**src/rtl/vg_trap_pkg.sv**
```systemverilog
`default_nettype none
// ============================================================================
//  Module   : vg_trap_pkg
//  Purpose  : Shared types and constants for the VG93 trap controller.
//  Revision : 1.0 - initial release
// ============================================================================
package vg_trap_pkg;

    typedef enum logic [1:0] {
        IDLE    = 2'd0,
        HELD    = 2'd1,
        RELEASE = 2'd2
    } state_t;

    localparam logic [1:0] REG_STAT = 2'd0;
    localparam logic [1:0] REG_DATA = 2'd1;
    localparam logic [1:0] REG_CNTL = 2'd2;
    localparam logic [1:0] REG_CNTH = 2'd3;

    localparam int STAT_ACTIVE = 7;
    localparam int STAT_WR     = 6;
    localparam int STAT_ERR    = 5;
    localparam int STAT_OVF    = 4;
    localparam int STAT_A_MSB  = 1;
    localparam int STAT_A_LSB  = 0;

endpackage
`default_nettype wire

```
**src/rtl/vg_trap_ctrl_if.sv**
```systemverilog
`default_nettype none
// ============================================================================
//  Module   : vg_trap_ctrl_if
//  Purpose  : Z80-side trap inputs and emulator register bus of vg_trap_ctrl.
//  Revision : 1.0 - initial release
// ============================================================================
interface vg_trap_ctrl_if;

    logic       vg_rdwr_fclk;
    logic [1:0] vg_a;
    logic       vg_wr;
    logic [7:0] vg_wdata;
    logic [3:0] fdd_mask;
    logic       dos;
    logic       romnram;
    logic       emu_rd;
    logic       emu_wr;
    logic [1:0] emu_addr;
    logic [7:0] emu_wdata;
    logic [7:0] emu_rdata;
    logic       clr_nmi;
    logic       trap_active;
    logic [7:0] vg_rdata;
    logic       vg_rdata_vld;

    modport master (
        output vg_rdwr_fclk, vg_a, vg_wr, vg_wdata, fdd_mask, dos, romnram,
        output emu_rd, emu_wr, emu_addr, emu_wdata,
        input  emu_rdata, clr_nmi, trap_active, vg_rdata, vg_rdata_vld
    );

    modport slave (
        input  vg_rdwr_fclk, vg_a, vg_wr, vg_wdata, fdd_mask, dos, romnram,
        input  emu_rd, emu_wr, emu_addr, emu_wdata,
        output emu_rdata, clr_nmi, trap_active, vg_rdata, vg_rdata_vld
    );

endinterface
`default_nettype wire

```
**src/rtl/vg_trap_timeout.sv**
```systemverilog
`default_nettype none
// ============================================================================
//  Module   : vg_trap_timeout
//  Purpose  : Loadable up-counter with a terminal-count flag at TIMEOUT_CYCLES-1.
//  Revision : 1.0 - initial release
// ============================================================================
module vg_trap_timeout #(
    parameter int TIMEOUT_CYCLES = 2**20
) (
    input  wire logic clk,
    input  wire logic rst,
    input  wire logic load,
    input  wire logic en,
    output logic      tc
);

    localparam int W = $clog2(TIMEOUT_CYCLES);

    logic [W-1:0] r_cnt;

    always_ff @(posedge clk) begin
        if (rst) begin
            r_cnt <= '0;
        end else if (load) begin
            r_cnt <= '0;
        end else if (en) begin
            r_cnt <= r_cnt + W'(1);
        end
    end

    assign tc = (r_cnt == W'(TIMEOUT_CYCLES - 1));

endmodule
`default_nettype wire

```
**src/rtl/vg_trap_ctrl.sv**
```systemverilog
`default_nettype none
// ============================================================================
//  Module   : vg_trap_ctrl
//  Purpose  : Captures a trapped VG93 access and hands it to the page-#FE emulator.
//             Optional trap statistics counter enabled by defining TRAP_STATS_EN.
//  Revision : 1.0 - initial release
// ============================================================================
module vg_trap_ctrl
    import vg_trap_pkg::*;
#(
    parameter int TIMEOUT_CYCLES = 2**20,
    parameter int CNT_W          = 16
) (
    input  wire logic     fclk,
    input  wire logic     rst,
    vg_trap_ctrl_if.slave bus
);

    localparam int CW = (CNT_W < 16) ? CNT_W : 16;

    state_t     r_state;
    state_t     w_state_nxt;
    logic       w_trap;
    logic       w_accept;
    logic       w_active;
    logic       w_clr;
    logic       w_rel_wr;
    logic       w_tc;
    logic       w_stat_rd;
    logic       w_err_set;
    logic       w_ovf_set;
    logic       w_resp_wr;
    logic [1:0] r_a;
    logic       r_wr;
    logic [7:0] r_wdata;
    logic       r_err;
    logic       r_ovf;
    logic [7:0] r_vg_rdata;
    logic       r_vg_rdata_vld;
    logic [7:0] w_rdata;
    logic [CNT_W-1:0] w_cnt;
    logic [15:0]      w_cnt_ext;

    // Same qualification that sets in_trdemu in zdos
    assign w_trap    = bus.vg_rdwr_fclk & bus.fdd_mask[bus.vg_a] & bus.dos & bus.romnram;
    assign w_rel_wr  = bus.emu_wr & (bus.emu_addr == REG_STAT) & bus.emu_wdata[0];
    assign w_stat_rd = bus.emu_rd & (bus.emu_addr == REG_STAT);
    assign w_resp_wr = bus.emu_wr & (bus.emu_addr == REG_DATA) & (r_state == HELD) & ~r_wr;

    always_ff @(posedge fclk) begin
        if (rst) begin
            r_state <= IDLE;
        end else begin
            r_state <= w_state_nxt;
        end
    end

    always_comb begin
        w_state_nxt = r_state;
        w_accept    = 1'b0;
        w_active    = 1'b0;
        w_clr       = 1'b0;
        case (r_state)
            IDLE: begin
                if (w_trap) begin
                    w_accept    = 1'b1;
                    w_state_nxt = HELD;
                end
            end
            HELD: begin
                w_active = 1'b1;
                if (w_rel_wr || w_tc) begin
                    w_state_nxt = RELEASE;
                end
            end
            RELEASE: begin
                w_clr       = 1'b1;
                w_state_nxt = IDLE;
            end
            default: begin
                w_state_nxt = IDLE;
            end
        endcase
    end

    vg_trap_timeout #(
        .TIMEOUT_CYCLES (TIMEOUT_CYCLES)
    ) u_timeout (
        .clk  (fclk),
        .rst  (rst),
        .load (w_accept),
        .en   (r_state == HELD),
        .tc   (w_tc)
    );

    assign w_err_set = (r_state == HELD) & w_tc;
    assign w_ovf_set = w_trap & (r_state != IDLE);

    always_ff @(posedge fclk) begin
        if (rst) begin
            r_a            <= '0;
            r_wr           <= 1'b0;
            r_wdata        <= '0;
            r_err          <= 1'b0;
            r_ovf          <= 1'b0;
            r_vg_rdata     <= '0;
            r_vg_rdata_vld <= 1'b0;
        end else begin
            if (w_accept) begin
                r_a     <= bus.vg_a;
                r_wr    <= bus.vg_wr;
                r_wdata <= bus.vg_wdata;
            end
            // A status read clears the flags, but a same-cycle set takes priority
            r_err <= w_err_set | (r_err & ~w_stat_rd);
            r_ovf <= w_ovf_set | (r_ovf & ~w_stat_rd);
            if (w_resp_wr) begin
                r_vg_rdata     <= bus.emu_wdata;
                r_vg_rdata_vld <= 1'b1;
            end else if (r_state != IDLE && w_state_nxt == IDLE) begin
                r_vg_rdata_vld <= 1'b0;
            end
        end
    end

`ifdef TRAP_STATS_EN
    logic [CNT_W-1:0] r_cnt;

    always_ff @(posedge fclk) begin
        if (rst) begin
            r_cnt <= '0;
        end else if (bus.emu_wr && bus.emu_addr == REG_CNTL) begin
            r_cnt <= '0;
        end else if (w_accept && !(&r_cnt)) begin
            r_cnt <= r_cnt + CNT_W'(1);
        end
    end

    assign w_cnt = r_cnt;
`else
    assign w_cnt = '0;
`endif

    assign w_cnt_ext = 16'(w_cnt[CW-1:0]);

    always_comb begin
        w_rdata = '0;
        case (bus.emu_addr)
            REG_STAT: begin
                w_rdata[STAT_ACTIVE]           = w_active;
                w_rdata[STAT_WR]               = r_wr;
                w_rdata[STAT_ERR]              = r_err;
                w_rdata[STAT_OVF]              = r_ovf;
                w_rdata[STAT_A_MSB:STAT_A_LSB] = r_a;
            end
            REG_DATA: w_rdata = r_wdata;
            REG_CNTL: w_rdata = w_cnt_ext[7:0];
            REG_CNTH: w_rdata = w_cnt_ext[15:8];
            default:  w_rdata = '0;
        endcase
    end

    assign bus.emu_rdata    = w_rdata;
    assign bus.clr_nmi      = w_clr;
    assign bus.trap_active  = w_active;
    assign bus.vg_rdata     = r_vg_rdata;
    assign bus.vg_rdata_vld = r_vg_rdata_vld;

endmodule
`default_nettype wire

```
**src/flat_wrapper.sv**
```systemverilog
// flat-port wrapper written by rule: the top's interface ports become plain ports
module vg_trap_ctrl_flat import vg_trap_pkg::*;
#(
    parameter int TIMEOUT_CYCLES = 2**20,
    parameter int CNT_W          = 16
)
  (fclk, rst, bus_vg_rdwr_fclk, bus_vg_a, bus_vg_wr, bus_vg_wdata, bus_fdd_mask, bus_dos, bus_romnram, bus_emu_rd, bus_emu_wr, bus_emu_addr, bus_emu_wdata, bus_emu_rdata, bus_clr_nmi, bus_trap_active, bus_vg_rdata, bus_vg_rdata_vld);
  vg_trap_ctrl_if bus_i ();
  input  wire logic fclk;
  input  wire logic rst;
  input wire logic [$bits(bus_i.vg_rdwr_fclk)-1:0] bus_vg_rdwr_fclk;
  input wire logic [$bits(bus_i.vg_a)-1:0] bus_vg_a;
  input wire logic [$bits(bus_i.vg_wr)-1:0] bus_vg_wr;
  input wire logic [$bits(bus_i.vg_wdata)-1:0] bus_vg_wdata;
  input wire logic [$bits(bus_i.fdd_mask)-1:0] bus_fdd_mask;
  input wire logic [$bits(bus_i.dos)-1:0] bus_dos;
  input wire logic [$bits(bus_i.romnram)-1:0] bus_romnram;
  input wire logic [$bits(bus_i.emu_rd)-1:0] bus_emu_rd;
  input wire logic [$bits(bus_i.emu_wr)-1:0] bus_emu_wr;
  input wire logic [$bits(bus_i.emu_addr)-1:0] bus_emu_addr;
  input wire logic [$bits(bus_i.emu_wdata)-1:0] bus_emu_wdata;
  output wire logic [$bits(bus_i.emu_rdata)-1:0] bus_emu_rdata;
  output wire logic [$bits(bus_i.clr_nmi)-1:0] bus_clr_nmi;
  output wire logic [$bits(bus_i.trap_active)-1:0] bus_trap_active;
  output wire logic [$bits(bus_i.vg_rdata)-1:0] bus_vg_rdata;
  output wire logic [$bits(bus_i.vg_rdata_vld)-1:0] bus_vg_rdata_vld;
  assign bus_i.vg_rdwr_fclk = bus_vg_rdwr_fclk;
  assign bus_i.vg_a = bus_vg_a;
  assign bus_i.vg_wr = bus_vg_wr;
  assign bus_i.vg_wdata = bus_vg_wdata;
  assign bus_i.fdd_mask = bus_fdd_mask;
  assign bus_i.dos = bus_dos;
  assign bus_i.romnram = bus_romnram;
  assign bus_i.emu_rd = bus_emu_rd;
  assign bus_i.emu_wr = bus_emu_wr;
  assign bus_i.emu_addr = bus_emu_addr;
  assign bus_i.emu_wdata = bus_emu_wdata;
  assign bus_emu_rdata = bus_i.emu_rdata;
  assign bus_clr_nmi = bus_i.clr_nmi;
  assign bus_trap_active = bus_i.trap_active;
  assign bus_vg_rdata = bus_i.vg_rdata;
  assign bus_vg_rdata_vld = bus_i.vg_rdata_vld;
  vg_trap_ctrl #(.TIMEOUT_CYCLES(TIMEOUT_CYCLES), .CNT_W(CNT_W)) u_core (.fclk(fclk), .rst(rst), .bus(bus_i));
endmodule
```
**config.mk**
```make
export PLATFORM = ihp-sg13g2
export DESIGN_NAME = vg_trap_ctrl_flat
export DESIGN_NICKNAME = d
export VERILOG_FILES = /design/src/rtl/vg_trap_pkg.sv /design/src/rtl/vg_trap_ctrl_if.sv /design/src/rtl/vg_trap_timeout.sv /design/src/rtl/vg_trap_ctrl.sv /design/src/flat_wrapper.sv
export SDC_FILE = /design/constraint.sdc
export NUM_CORES = 1
export LEC_CHECK = 0
export CORE_MARGIN = 22
export CORE_UTILIZATION = 55
export DETAILED_ROUTE_END_ITERATION = 10
export DONT_BUFFER_PORTS = 1
export GPL_TIMING_DRIVEN = 0
export HOLD_SLACK_MARGIN = 0.1
export PLACE_DENSITY = 0.74
export SLEW_MARGIN = 20
export SYNTH_ARGS = -nofsm -noshare
export SYNTH_HDL_FRONTEND = slang
export SYNTH_SLANG_ARGS = --single-unit
```
**constraint.sdc**
```tcl
create_clock -name fclk -period 1.2 [get_ports fclk]
set_clock_uncertainty 0.1 [all_clocks]
set_input_delay 0.12 -clock fclk [delete_from_list [all_inputs] [get_ports fclk]]
set_output_delay 0.12 -clock fclk [all_outputs]
set_load 0.05 [all_outputs]
```
======== Yosys cells after proc, flatten, opt, wreduce, memory -nomap -nowiden ========
Index checks and enable logic that the tools add are counted.
cells by class
  reduce and logical (&&, ||, !) cells .... 9
  mux-type cells .......................... 14
  magnitude comparators ................... 1
  add/subtract/negate cells ............... 1
  equality and inequality tests ........... 6
  bitwise logic cells ..................... 17
operator list
  operator                                                               number
  20-bit by 1-bit adder with 20-bit output, second input constant        1
  20-bit equality test, second input constant                            1
  1-bit AND                                                              13
  4-bit one-hot mux with 3 select lines                                  1
  1-bit 2-to-1 mux                                                       7
  2-bit equality test, second input constant                             3
  2-bit logical NOT                                                      3
  2-bit 2-to-1 mux                                                       3
  2-bit one-hot mux with 3 select lines                                  1
  2-bit by 1-bit equality test with 1-bit output, second input constant  2
  2-bit one-hot mux with 2 select lines                                  1
  2-bit nonzero test                                                     2
  2-bit OR reduction                                                     2
  2-bit by 3-bit < comparator with 1-bit output, second input constant   1
  1-bit binary-select mux with 2-bit select                              1
  1-bit inverter                                                         2
  1-bit bitwise OR                                                       2
  1-bit logical AND                                                      1
  1-bit logical OR                                                       1
word-level totals
  register bits ........................... 44

======== Longest topological paths before layout ========
Gate-level depths: netlist of the first run.
  word-level depth ........................ 11
  mapped depth ............................ 6
  gate-level depth less buffers ........... 5

======== Cells and area by module ========
Synthesis of the first run repeated with hierarchy kept, for this count alone.
unflattened totals
  cell total of the unflattened synthesis .. 235
  area total of the unflattened synthesis .. 4066.0 um2
by module, submodules not included
  module           area each (um2)  instances  cells each
  vg_trap_ctrl     2182.7           1          124
  vg_trap_timeout  1883.3           1          111

======== Worst setup path before layout of the first run ========
No wires, ideal clock.
  kind .................................... register to register
  start ................................... register u_core.r_state[1]
  end ..................................... register u_core.r_vg_rdata[0], in the netlist u_core.bus.vg_rdata[0]
  arrival time ............................ 983 ps
  clock period less this slack ............ 1209 ps
  data required time ...................... 974 ps
  cell stages (with the launch flop) ...... 7
  path slack .............................. -9 ps
  cells stage by stage .................... dfrbpq_1 > nand2b_2 > inv_1 > and4_1 > buf_2 > nand2_1 > a21oi_1
between the ends
  cells in the longest elaborated chain, start to end .. 3
ends and longest elaborated chain
  element                                         line                 text
  start, declared                                 vg_trap_ctrl.sv:21   state_t r_state;
  start signal, assigned                          vg_trap_ctrl.sv:54   r_state <= w_state_nxt;
  2-bit by 1-bit equality test with 1-bit output  vg_trap_ctrl.sv:48   assign w_resp_wr = bus.emu_wr & (bus.emu_addr == REG_DATA) & (r_state == HELD) & ~r_wr;
  1-bit AND (2 in series)                         vg_trap_ctrl.sv:48
  end signal, assigned                            vg_trap_ctrl.sv:118  r_vg_rdata <= bus.emu_wdata;
  end, declared                                   vg_trap_ctrl.sv:38   logic [7:0] r_vg_rdata;
Every way passes these cells.
A chain may end at the register's enable or synchronous reset.

======== Final worst setup path of the first run ========
  start ................................... register u_core.r_state[1]
  end ..................................... register u_core.r_wdata[0]
between the ends
  cells in the longest elaborated chain, start to end .. 2
ends and longest elaborated chain
  element               line                 text
  2-bit logical NOT     vg_trap_ctrl.sv:63   case (r_state)
  1-bit 2-to-1 mux      vg_trap_ctrl.sv:63
  end signal, assigned  vg_trap_ctrl.sv:112  r_wdata <= bus.vg_wdata;
  end, declared         vg_trap_ctrl.sv:35   logic [7:0] r_wdata;
Every way passes these cells.

==> results_dict.tcl, run 1 <==
set metrics [dict create \
    outcome "finished, violations left" \
    violations "setup timing" \
    clock-sinks 44 \
    coreArea_um2 7030 \
    synthFlopType "dfrbpq_1" \
    initial_utilization 0.560 \
    vias_per_cell 5.23 \
    ios 51 \
    reg2reg_slack_ns -0.04 \
    p_leak_nw 142 \
    syn_inst 230 \
    cts_inserted_buffers 9 \
    tns_ns -0.264 \
    synth_cell_type_count 27 \
    portBuffers 0 \
    synth.avg_cell_area_um2 17.1 \
    crit_path_max_fanout 8 \
    fp.dieArea_um2 16500 \
    die_h_um 129 \
    seq_area_um2 2180 \
    worstPathRequired_ns 1.21 \
    drv_fanout 0 \
    cts_tree "done" \
    crit_path_end_kind "register" \
    yosysTopAreaCell "dfrbpq_1" \
    ys_seq_area_frac 0.548 \
    die-width_um 129 \
    final.period_utilization 1.03 \
    cap_violations 0 \
    hp-class "input pin to register" \
    drc 0 \
    syn_area_um2 3940 \
    power.density_nw_per_um2 527 \
    min_period_ns 1.24 \
    route.final.wire_length_mm 7.83 \
    max_slew_margin 0.815 \
    dp_hpwl_mm 5.43 \
    routedWlPerCell_um 22.2 \
    grt_usage 0.0643 \
    grt_first_pass_wirelength_mm 11.5 \
    n_fill_cell 296 \
    vias 1841 \
    ys_ff_latch 44 \
    grt_max_degree 9 \
    dr.pass1.iters 4 \
    final_layout_size_suffix_gt1_frac 0.170 \
    worst_slack_ns -0.0411 \
    reg2reg_depth 9 \
    finalHoldViolations 0 \
    multi_input_area_um2 1660 \
    drtAntennaViolNets 0 \
    tightestPinTransition_ns 0.463 \
    root_buffer "buf_4" \
    grt_pass1_vias 1819 \
    power_mw 2.79 \
    area.growth.synth_to_final_pct 34.2 \
    ys_warn_count 1 \
    grt_overflow_total 0 \
    ir_worst_vdd_v 0.00414 \
    fin_nets 382 \
    setup.worst_path.end "u_core.r_wdata[0]" \
    setup_viol 10 \
    r2r-start "u_core.r_state[1]" \
    synth.top_cell.area_share 0.548 \
    place_area_um2 4320 \
    critical_path_class "register to register" \
    cts.path.max_buffers 2 \
    h-tree-depth 3 \
    drv_slew 0 \
    rsz0062_at_grt "true" \
    place.gp.congestion 0.519 \
    antenna_found_initial 0 \
    insertion_delay_ns 0.22 \
    r2r-end "u_core.r_wdata[0]" \
    synth.area.top_cells "dfrbpq_1 (55%), xor2_1 (5.9%), nand2_1 (5.5%)" \
    fin_area_um2 5280 \
    fp-row-count 22 \
    nWellTaps 0 \
    crit_arrival_ns 1.25 \
    diodes 0 \
    start_kind "register" \
    path_clk_slew_ns 0.05 \
    startpoint "u_core.r_state[1]" \
    drt_iter0_markers 61 \
    clock.fmax_ghz 0.806 \
]
## synthesized netlist by cell type (3+ instances only)
cell / number
nor2_2: 3
nand2b_1: 9
buf_1: 5
a21oi_1: 16
nor2b_1: 7
nor4_2: 3
a22oi_1: 12
inv_1: 13
dfrbpq_1: 44
nand4_1: 10
o21ai_1: 3
nand3_1: 12
xnor2_1: 4
and2_1: 5
nand2_1: 30
buf_2: 5
xor2_1: 16
nor2_1: 24
## cells by family after synthesis
logic type | share of synthesized area
AND/OR/NAND/NOR | 0.245
flip-flops | 0.548
AO/OA/AOI/OAI | 0.0801
buffers and inverters | 0.0424
XOR/XNOR | 0.0737
multiplexers | 0.00968
other | 0.00184
## registers in the layout, summed over array words and instances, names as in the netlist
signal and flops:
u_core.r_a 2, u_core.r_err 1, u_core.r_state 2, u_core.bus.vg_rdata_vld 1
u_core.r_ovf 1, u_core.r_wdata 8, u_core.bus.vg_rdata 8, u_core.u_timeout.r_cnt 20
u_core.r_wr 1
## area by class of cell
class,count,share of cell area
Buffer,11,0.0182
Clock buffer,9,0.0247
Clock inverter,4,0.00412
Inverter,13,0.0144
Multi-Input combinational cell,161,0.315
Sequential cell,44,0.412
Tie cell,44,0.0604
Timing Repair Buffer,66,0.151
## stage by stage
stage          utilization  worst slack [ns]  hold slack (ns)  std cells
2_1_floorplan            -            0.0458           0.0727        273
3_3_place_gp         0.605           -0.0709           0.0752        273
3_5_place_dp         0.615            -0.205           0.0776        283
4_1_cts              0.718           -0.0665            0.111        330
5_1_grt              0.752            -0.102            0.196        352
6_report             0.752           -0.0411            0.192        352
## placed cells by master (no fill, tap or decap), drive strengths merged, types with 12 or more instances in the layout
| cell | instances |
|---|---|
| a21oi | 16 |
| buf | 60 |
| dlygate4sd3 | 26 |
| nand2 | 30 |
| dfrbpq | 44 |
| inv | 17 |
| a22oi | 12 |
| tiehi | 44 |
| xor2 | 16 |
| nand3 | 12 |
| nor2 | 27 |
## report_power, final
part | internal [mW] | switching [mW]
logic | 0.0907 | 0.0821
clock network | 0.286 | 0.323
registers | 2.00 | 0.00819
total | 2.37 | 0.413
## how the worst min path moves through the flow
stage / to / from / cells after the start / slack [ns]
after floorplan: u_core.bus.vg_rdata[7] / rst / 1 / 0.07
after global placement: u_core.bus.vg_rdata[7] / rst / 1 / 0.08
after detailed placement: u_core.bus.vg_rdata[7] / rst / 1 / 0.08
after CTS: u_core.r_a[0] / bus_dos / 5 / 0.11
after global routing: u_core.bus.vg_rdata[1] / bus_emu_addr[0] / 5 / 0.20
final: u_core.bus.vg_rdata[5] / bus_emu_addr[0] / 5 / 0.19
## timing repair
| action | 4_1_cts | 5_1_grt |
|---|---|---|
| resized for setup | 22 | 20 |
| endpoints found under the hold margin | 27 | 0 |
| hold buffers | 26 | 0 |
| endpoints found under the setup margin | 38 | 44 |
| setup buffers | 8 | 22 |
| pin swaps | 11 | 21 |
## worst max-delay path, stage by stage, from the launching register on
cell and delay [ns]:
dfrbpq_2 0.19, buf_1 0.08, nor2_1 0.06, nand4_1 0.14, buf_2 0.14, nor2b_1 0.09
buf_4 0.09, buf_4 0.09, a22oi_1 0.10, inv_1 0.05
## per-layer routing
layer,routed length [µm],global-route usage,share of wire
Metal2,4340,0.172,0.55
Metal3,3250,0.0944,0.42
Metal4,236,0.000881,0.030
Metal5,0,0,0
Note: power is estimated with default switching activity, not from simulation.
==> run 2: changes to the inputs <==
--- a/config.mk
+++ b/config.mk
@@ -6,12 +6,12 @@
 export NUM_CORES = 1
 export LEC_CHECK = 0
 export CORE_MARGIN = 22
-export CORE_UTILIZATION = 55
+export CORE_UTILIZATION = 50
 export DETAILED_ROUTE_END_ITERATION = 10
 export DONT_BUFFER_PORTS = 1
 export GPL_TIMING_DRIVEN = 0
 export HOLD_SLACK_MARGIN = 0.1
-export PLACE_DENSITY = 0.74
+export PLACE_DENSITY = 0.71
 export SLEW_MARGIN = 20
 export SYNTH_ARGS = -nofsm -noshare
 export SYNTH_HDL_FRONTEND = slang
==> results_dict.tcl, run 2 (same netlist as run 1, synthesis figures left out) <==
set metrics [dict create \
    routedWlPerCell_um 24.1 \
    fp-row-count 23 \
    finalHoldViolations 0 \
    crit_path_max_fanout 8 \
    drt_iter0_markers 74 \
    area.growth.synth_to_final_pct 35.3 \
    holdWs_ns 0.185 \
    largest_reg_flops 20 \
    clock-sinks 44 \
    nWellTaps 0 \
    power.density_nw_per_um2 527 \
    place.gp.congestion 0.535 \
    tns_ns -0.226 \
    violations "setup timing" \
    dp.cells 283 \
    antenna_found_initial 0 \
    vias 1872 \
    final_layout_size_suffix_gt1_frac 0.226 \
    coreArea_um2 7680 \
    crit_path_end_kind "register" \
    initial_utilization 0.513 \
    clock.fmax_ghz 0.800 \
    grt_overflow_total 0 \
    h-tree-depth 3 \
    layout_commonest_cell "tiehi" \
    critical_path_class "register to register" \
    tightestPinTransition_ns 0.477 \
    metal2_usage 0.171 \
    final.period_utilization 1.04 \
    dp_hpwl_mm 5.66 \
    cts.path.max_buffers 2 \
    ios 51 \
    ir_worst_vdd_v 0.00407 \
    utilization 0.694 \
    crit_slowest_cell "dfrbpq_2" \
    cts_inserted_buffers 9 \
    root_buffer "buf_4" \
    hp-class "input pin to register" \
    place_ws_ns -0.214 \
    setup_viol 9 \
    drv_fanout 0 \
    cts_tree "done" \
    worstPathRequired_ns 1.20 \
    fin_nets 375 \
    place_area_um2 4320 \
    die-width_um 133 \
    drc 0 \
    crit_arrival_ns 1.25 \
    fin_cells 345 \
    worst_slack_ns -0.0495 \
    insertion_delay_ns 0.23 \
    diodes 0 \
    drv_slew 0 \
    drtAntennaViolNets 0 \
    fp.dieArea_um2 17600 \
    portBuffers 0 \
    grt_max_degree 9 \
    vias_per_cell 5.43 \
    gr-usage-metal4 0 \
    start_kind "register" \
    rsz0062_at_grt "true" \
    p_leak_nw 182 \
    outcome "finished, violations left" \
    worst_path_largest_cell_delay_ns 0.21 \
    route.final.wire_length_mm 8.31 \
    crit_chain "nand2b_2 -> buf_2 -> buf_8 -> inv_16 -> nand4_1 -> buf_2 -> buf_8 -> nand2_1 -> a21oi_1" \
    grt_usage 0.0629 \
    largest_register "u_core.u_timeout.r_cnt" \
    die_h_um 133 \
    grt_pass1_vias 1878 \
    fin_area_um2 5330 \
    final_cell_mix "tiehi (44), dfrbpq_1 (32), dlygate4sd3_1 (25), buf_1 (24), nor2_1 (21)" \
    grt_first_pass_wirelength_mm 12.2 \
    n_fill_cell 349 \
    use_metal3 0.0901 \
    min_period_ns 1.25 \
    path_clk_slew_ns 0.05 \
    power_mw 2.81 \
    dr.pass1.iters 4 \
    cap_violations 0 \
    grt.busiest_layer "Metal2" \
    max_slew_margin 0.810 \
]
## run 2: changes by cell type in the layout (fill, tap and decap cells not counted)
cell,change
a21oi_2,+6
buf_2,+2
buf_8,+1
nor2b_2,+1
inv_16,+1
nor2b_1,-1
nand2_2,+9
nand2_1,-9
buf_1,-8
dlygate4sd3_1,-1
a21oi_1,-6
buf_4,-1
inv_4,-1
## run 2: worst max-delay path, delay by kind of cell, from the launching register on
kind / cells / cell delay [ns]
AND/OR/NAND/NOR: 3 / 0.30
buffers and inverters: 5 / 0.45
AO/OA/AOI/OAI: 1 / 0.07
flip-flops: 1 / 0.21
## run 2: what timing repair did
action / 4_1_cts / 5_1_grt
hold endpoints to repair: 27 / 1
hold buffers: 24 / 2
pin swaps: 11 / 22
setup endpoints to repair: 38 / 42
setup buffers: 8 / 17
resized for setup: 19 / 43
## run 2: path summary, 6_finish.rpt
kind | start | slack, ns | depth (start not counted) | end
max | u_core.r_state[1] | -0.05 | 9 | u_core.bus.vg_rdata[5]
min | bus_emu_addr[0] | 0.18 | 5 | u_core.bus.vg_rdata[6]
max reg2reg | u_core.r_state[1] | -0.05 | 9 | u_core.bus.vg_rdata[5]
min reg2reg | u_core.r_ovf | 0.22 | 2 | u_core.r_ovf
## run 2: layout make-up
class | instances | area (µm²) | area share
plain buffers | 10 | 103 | 0.0194
clock buffers | 9 | 131 | 0.0245
clock inverters | 4 | 21.8 | 0.00409
inverters | 13 | 99.8 | 0.0187
multi-input cells | 161 | 1730 | 0.325
flip-flops and latches | 44 | 2180 | 0.409
tie cells | 44 | 319 | 0.0599
repair buffers | 60 | 744 | 0.140
## run 2: report_power, final
part | internal (mW) | total, mW | switching (mW)
clock network | 0.286 | 0.631 | 0.345
registers | 2.00 | 2.00 | 0.00855
logic | 0.0859 | 0.170 | 0.0844
## run 2: metal layers
layer	wire length [µm]	up-vias
Metal4	102	0
Metal1	-	989
Metal3	3270	28
Metal2	4930	855
Metal5	0	-
==> run 3: changes to the inputs <==
--- a/config.mk
+++ b/config.mk
@@ -7,11 +7,12 @@
 export LEC_CHECK = 0
 export CORE_MARGIN = 22
 export CORE_UTILIZATION = 50
+export CTS_CLUSTER_SIZE = 8
 export DETAILED_ROUTE_END_ITERATION = 10
 export DONT_BUFFER_PORTS = 1
 export GPL_TIMING_DRIVEN = 0
 export HOLD_SLACK_MARGIN = 0.1
-export PLACE_DENSITY = 0.71
+export PLACE_DENSITY = 0.81
 export SLEW_MARGIN = 20
 export SYNTH_ARGS = -nofsm -noshare
 export SYNTH_HDL_FRONTEND = slang
==> results_dict.tcl, run 3 (same netlist as run 1, synthesis figures left out) <==
set metrics [dict create \
    outcome "finished, violations left" \
    violations "setup timing" \
    area.growth.synth_to_final_pct 35.9 \
    crit_chain "buf_1 -> dlygate4sd3_1 -> nor2b_1 -> nand4_1 -> buf_2 -> buf_4 -> nand2_1 -> a21oi_1" \
    vias_per_cell 5.70 \
    fp-row-count 23 \
    drtAntennaViolNets 0 \
    dp_hpwl_mm 5.88 \
    routedWlPerCell_um 25.4 \
    reg2reg_slack_ns -0.03 \
    die_h_um 133 \
    largest_reg_flops 20 \
    h-tree-depth 3 \
    reg2reg_depth 7 \
    crit_arrival_ns 1.25 \
    cap_violations 0 \
    nWellTaps 0 \
    largest_register "u_core.u_timeout.r_cnt" \
    tns_ns -0.433 \
    final_layout_size_suffix_gt1_frac 0.177 \
    cts_tree "done" \
    grt_first_pass_wirelength_mm 12.5 \
    fp.dieArea_um2 17600 \
    critical_path_class "input pin to register" \
    coreArea_um2 7680 \
    grt_usage 0.0647 \
    grt_overflow_total 0 \
    dr.pass1.iters 4 \
    grt_pass1_vias 1864 \
    min_path_cells 2 \
    path_clk_slew_ns 0.05 \
    min_from "u_core.r_wdata[6]" \
    utilization 0.697 \
    crit_path_end_kind "register" \
    die-width_um 133 \
    final_cell_mix "tiehi (44), dfrbpq_1 (35), buf_1 (28), nand2_1 (28), dlygate4sd3_1 (26)" \
    drc 0 \
    cts_inserted_buffers 9 \
    crit_path_max_fanout 8 \
    clock-sinks 44 \
    drv_slew 0 \
    layout_commonest_cell "tiehi" \
    insertion_delay_ns 0.23 \
    r2r-start "u_core.r_state[1]" \
    worstPathRequired_ns 1.20 \
    diodes 0 \
    final.period_utilization 1.05 \
    ios 51 \
    antenna_found_initial 0 \
    vias 1995 \
    worst_slack_ns -0.0554 \
    root_buffer "buf_4" \
    cts.path.max_buffers 2 \
    max_slew_margin 0.811 \
    clock.fmax_ghz 0.797 \
    setup_viol 12 \
    ir_worst_vdd_v 0.00709 \
    worst_path_largest_cell_delay_ns 0.39 \
    place.gp.congestion 0.563 \
    r2r-end "u_core.u_timeout.r_cnt[11]" \
    drt_iter0_markers 128 \
    rsz0062_at_grt "true" \
    crit_slowest_cell "dlygate4sd3_1" \
    grt_max_degree 9 \
    finalHoldViolations 0 \
    fin_nets 380 \
    tightestPinTransition_ns 0.474 \
    holdPathEnd "u_core.r_wdata[6]" \
    drv_fanout 0 \
    initial_utilization 0.513 \
    power.density_nw_per_um2 525 \
    start_kind "input pin" \
    hp-class "register to register" \
    portBuffers 0 \
    p_leak_nw 184 \
    route.final.wire_length_mm 8.90 \
    min_period_ns 1.26 \
]
-- run 3: cell count changes in the layout (fill, tap and decap cells not counted), sizes merged --
cell,change
dlygate4sd3,+1
buf,+4
-- run 3: how the worst max path moves through the flow --
| stage | endpoint | slack [ns] | startpoint | cells past startpoint |
|---|---|---|---|---|
| 6_report | u_core.bus.vg_rdata[5] | -0.06 | bus_emu_addr[1] | 8 |
| 5_1_grt | u_core.u_timeout.r_cnt[19] | -0.11 | u_core.u_timeout.r_cnt[2] | 6 |
| 4_1_cts | u_core.u_timeout.r_cnt[19] | -0.009 | u_core.u_timeout.r_cnt[3] | 6 |
| 3_5_place_dp | bus_emu_rdata[7] | -0.24 | bus_emu_addr[0] | 6 |
| 3_3_place_gp | u_core.u_timeout.r_cnt[19] | -0.07 | u_core.u_timeout.r_cnt[3] | 5 |
| 2_1_floorplan | u_core.u_timeout.r_cnt[19] | 0.05 | u_core.u_timeout.r_cnt[3] | 5 |
-- run 3: per-stage QoR --
stage	area, µm²	hold slack, ns	total power, mW	instances	setup slack, ns
after detailed placement	4320	0.0876	2.12	283	-0.236
after global placement	4250	0.0767	2.11	273	-0.0688
after floorplan	4250	0.0727	2.10	273	0.0458
after global routing	5350	0.232	2.89	350	-0.111
final	5350	0.220	2.81	350	-0.0554
after CTS	5040	0.174	2.77	329	-0.00871
-- run 3: final cells by class --
class / instances / area, µm²
clock buffer: 9 / 131
fill: 340 / 2330
inverter: 13 / 83.5
timing repair buffer: 65 / 846
sequential: 44 / 2170
clock inverter: 4 / 21.8
multi-input combinational: 161 / 1670
buffer: 10 / 103
tie: 44 / 319
-- run 3: power breakdown --
group	internal, mW	total [mW]	switching (mW)
clock	0.286	0.614	0.328
sequential	2.00	2.01	0.00881
combinational	0.100	0.192	0.0913
total	2.38	2.81	0.428
-- run 3: worst max-delay path: cells and delay by family --
kind                   cells  cell delay, ns
buffers and inverters      4            0.68
AO/OA/AOI/OAI              1            0.07
AND/OR/NAND/NOR            3            0.38
-- run 3: routing by layer --
metal / GRT usage / vias up / routed length (µm)
Metal1: - / 1001 / -
Metal2: 0.179 / 905 / 4990
Metal3: 0.0905 / 89 / 3350
Metal4: 0.000534 / 0 / 559
Metal5: 0 / - / 0
-- run 3: timing repair --
action,CTS,global route
hold buffers,25,2
hold endpoints to repair,26,1
resized for setup,25,27
endpoints found under the setup margin,41,43
setup buffers,8,21
cloned,0,0
pin swaps,6,28
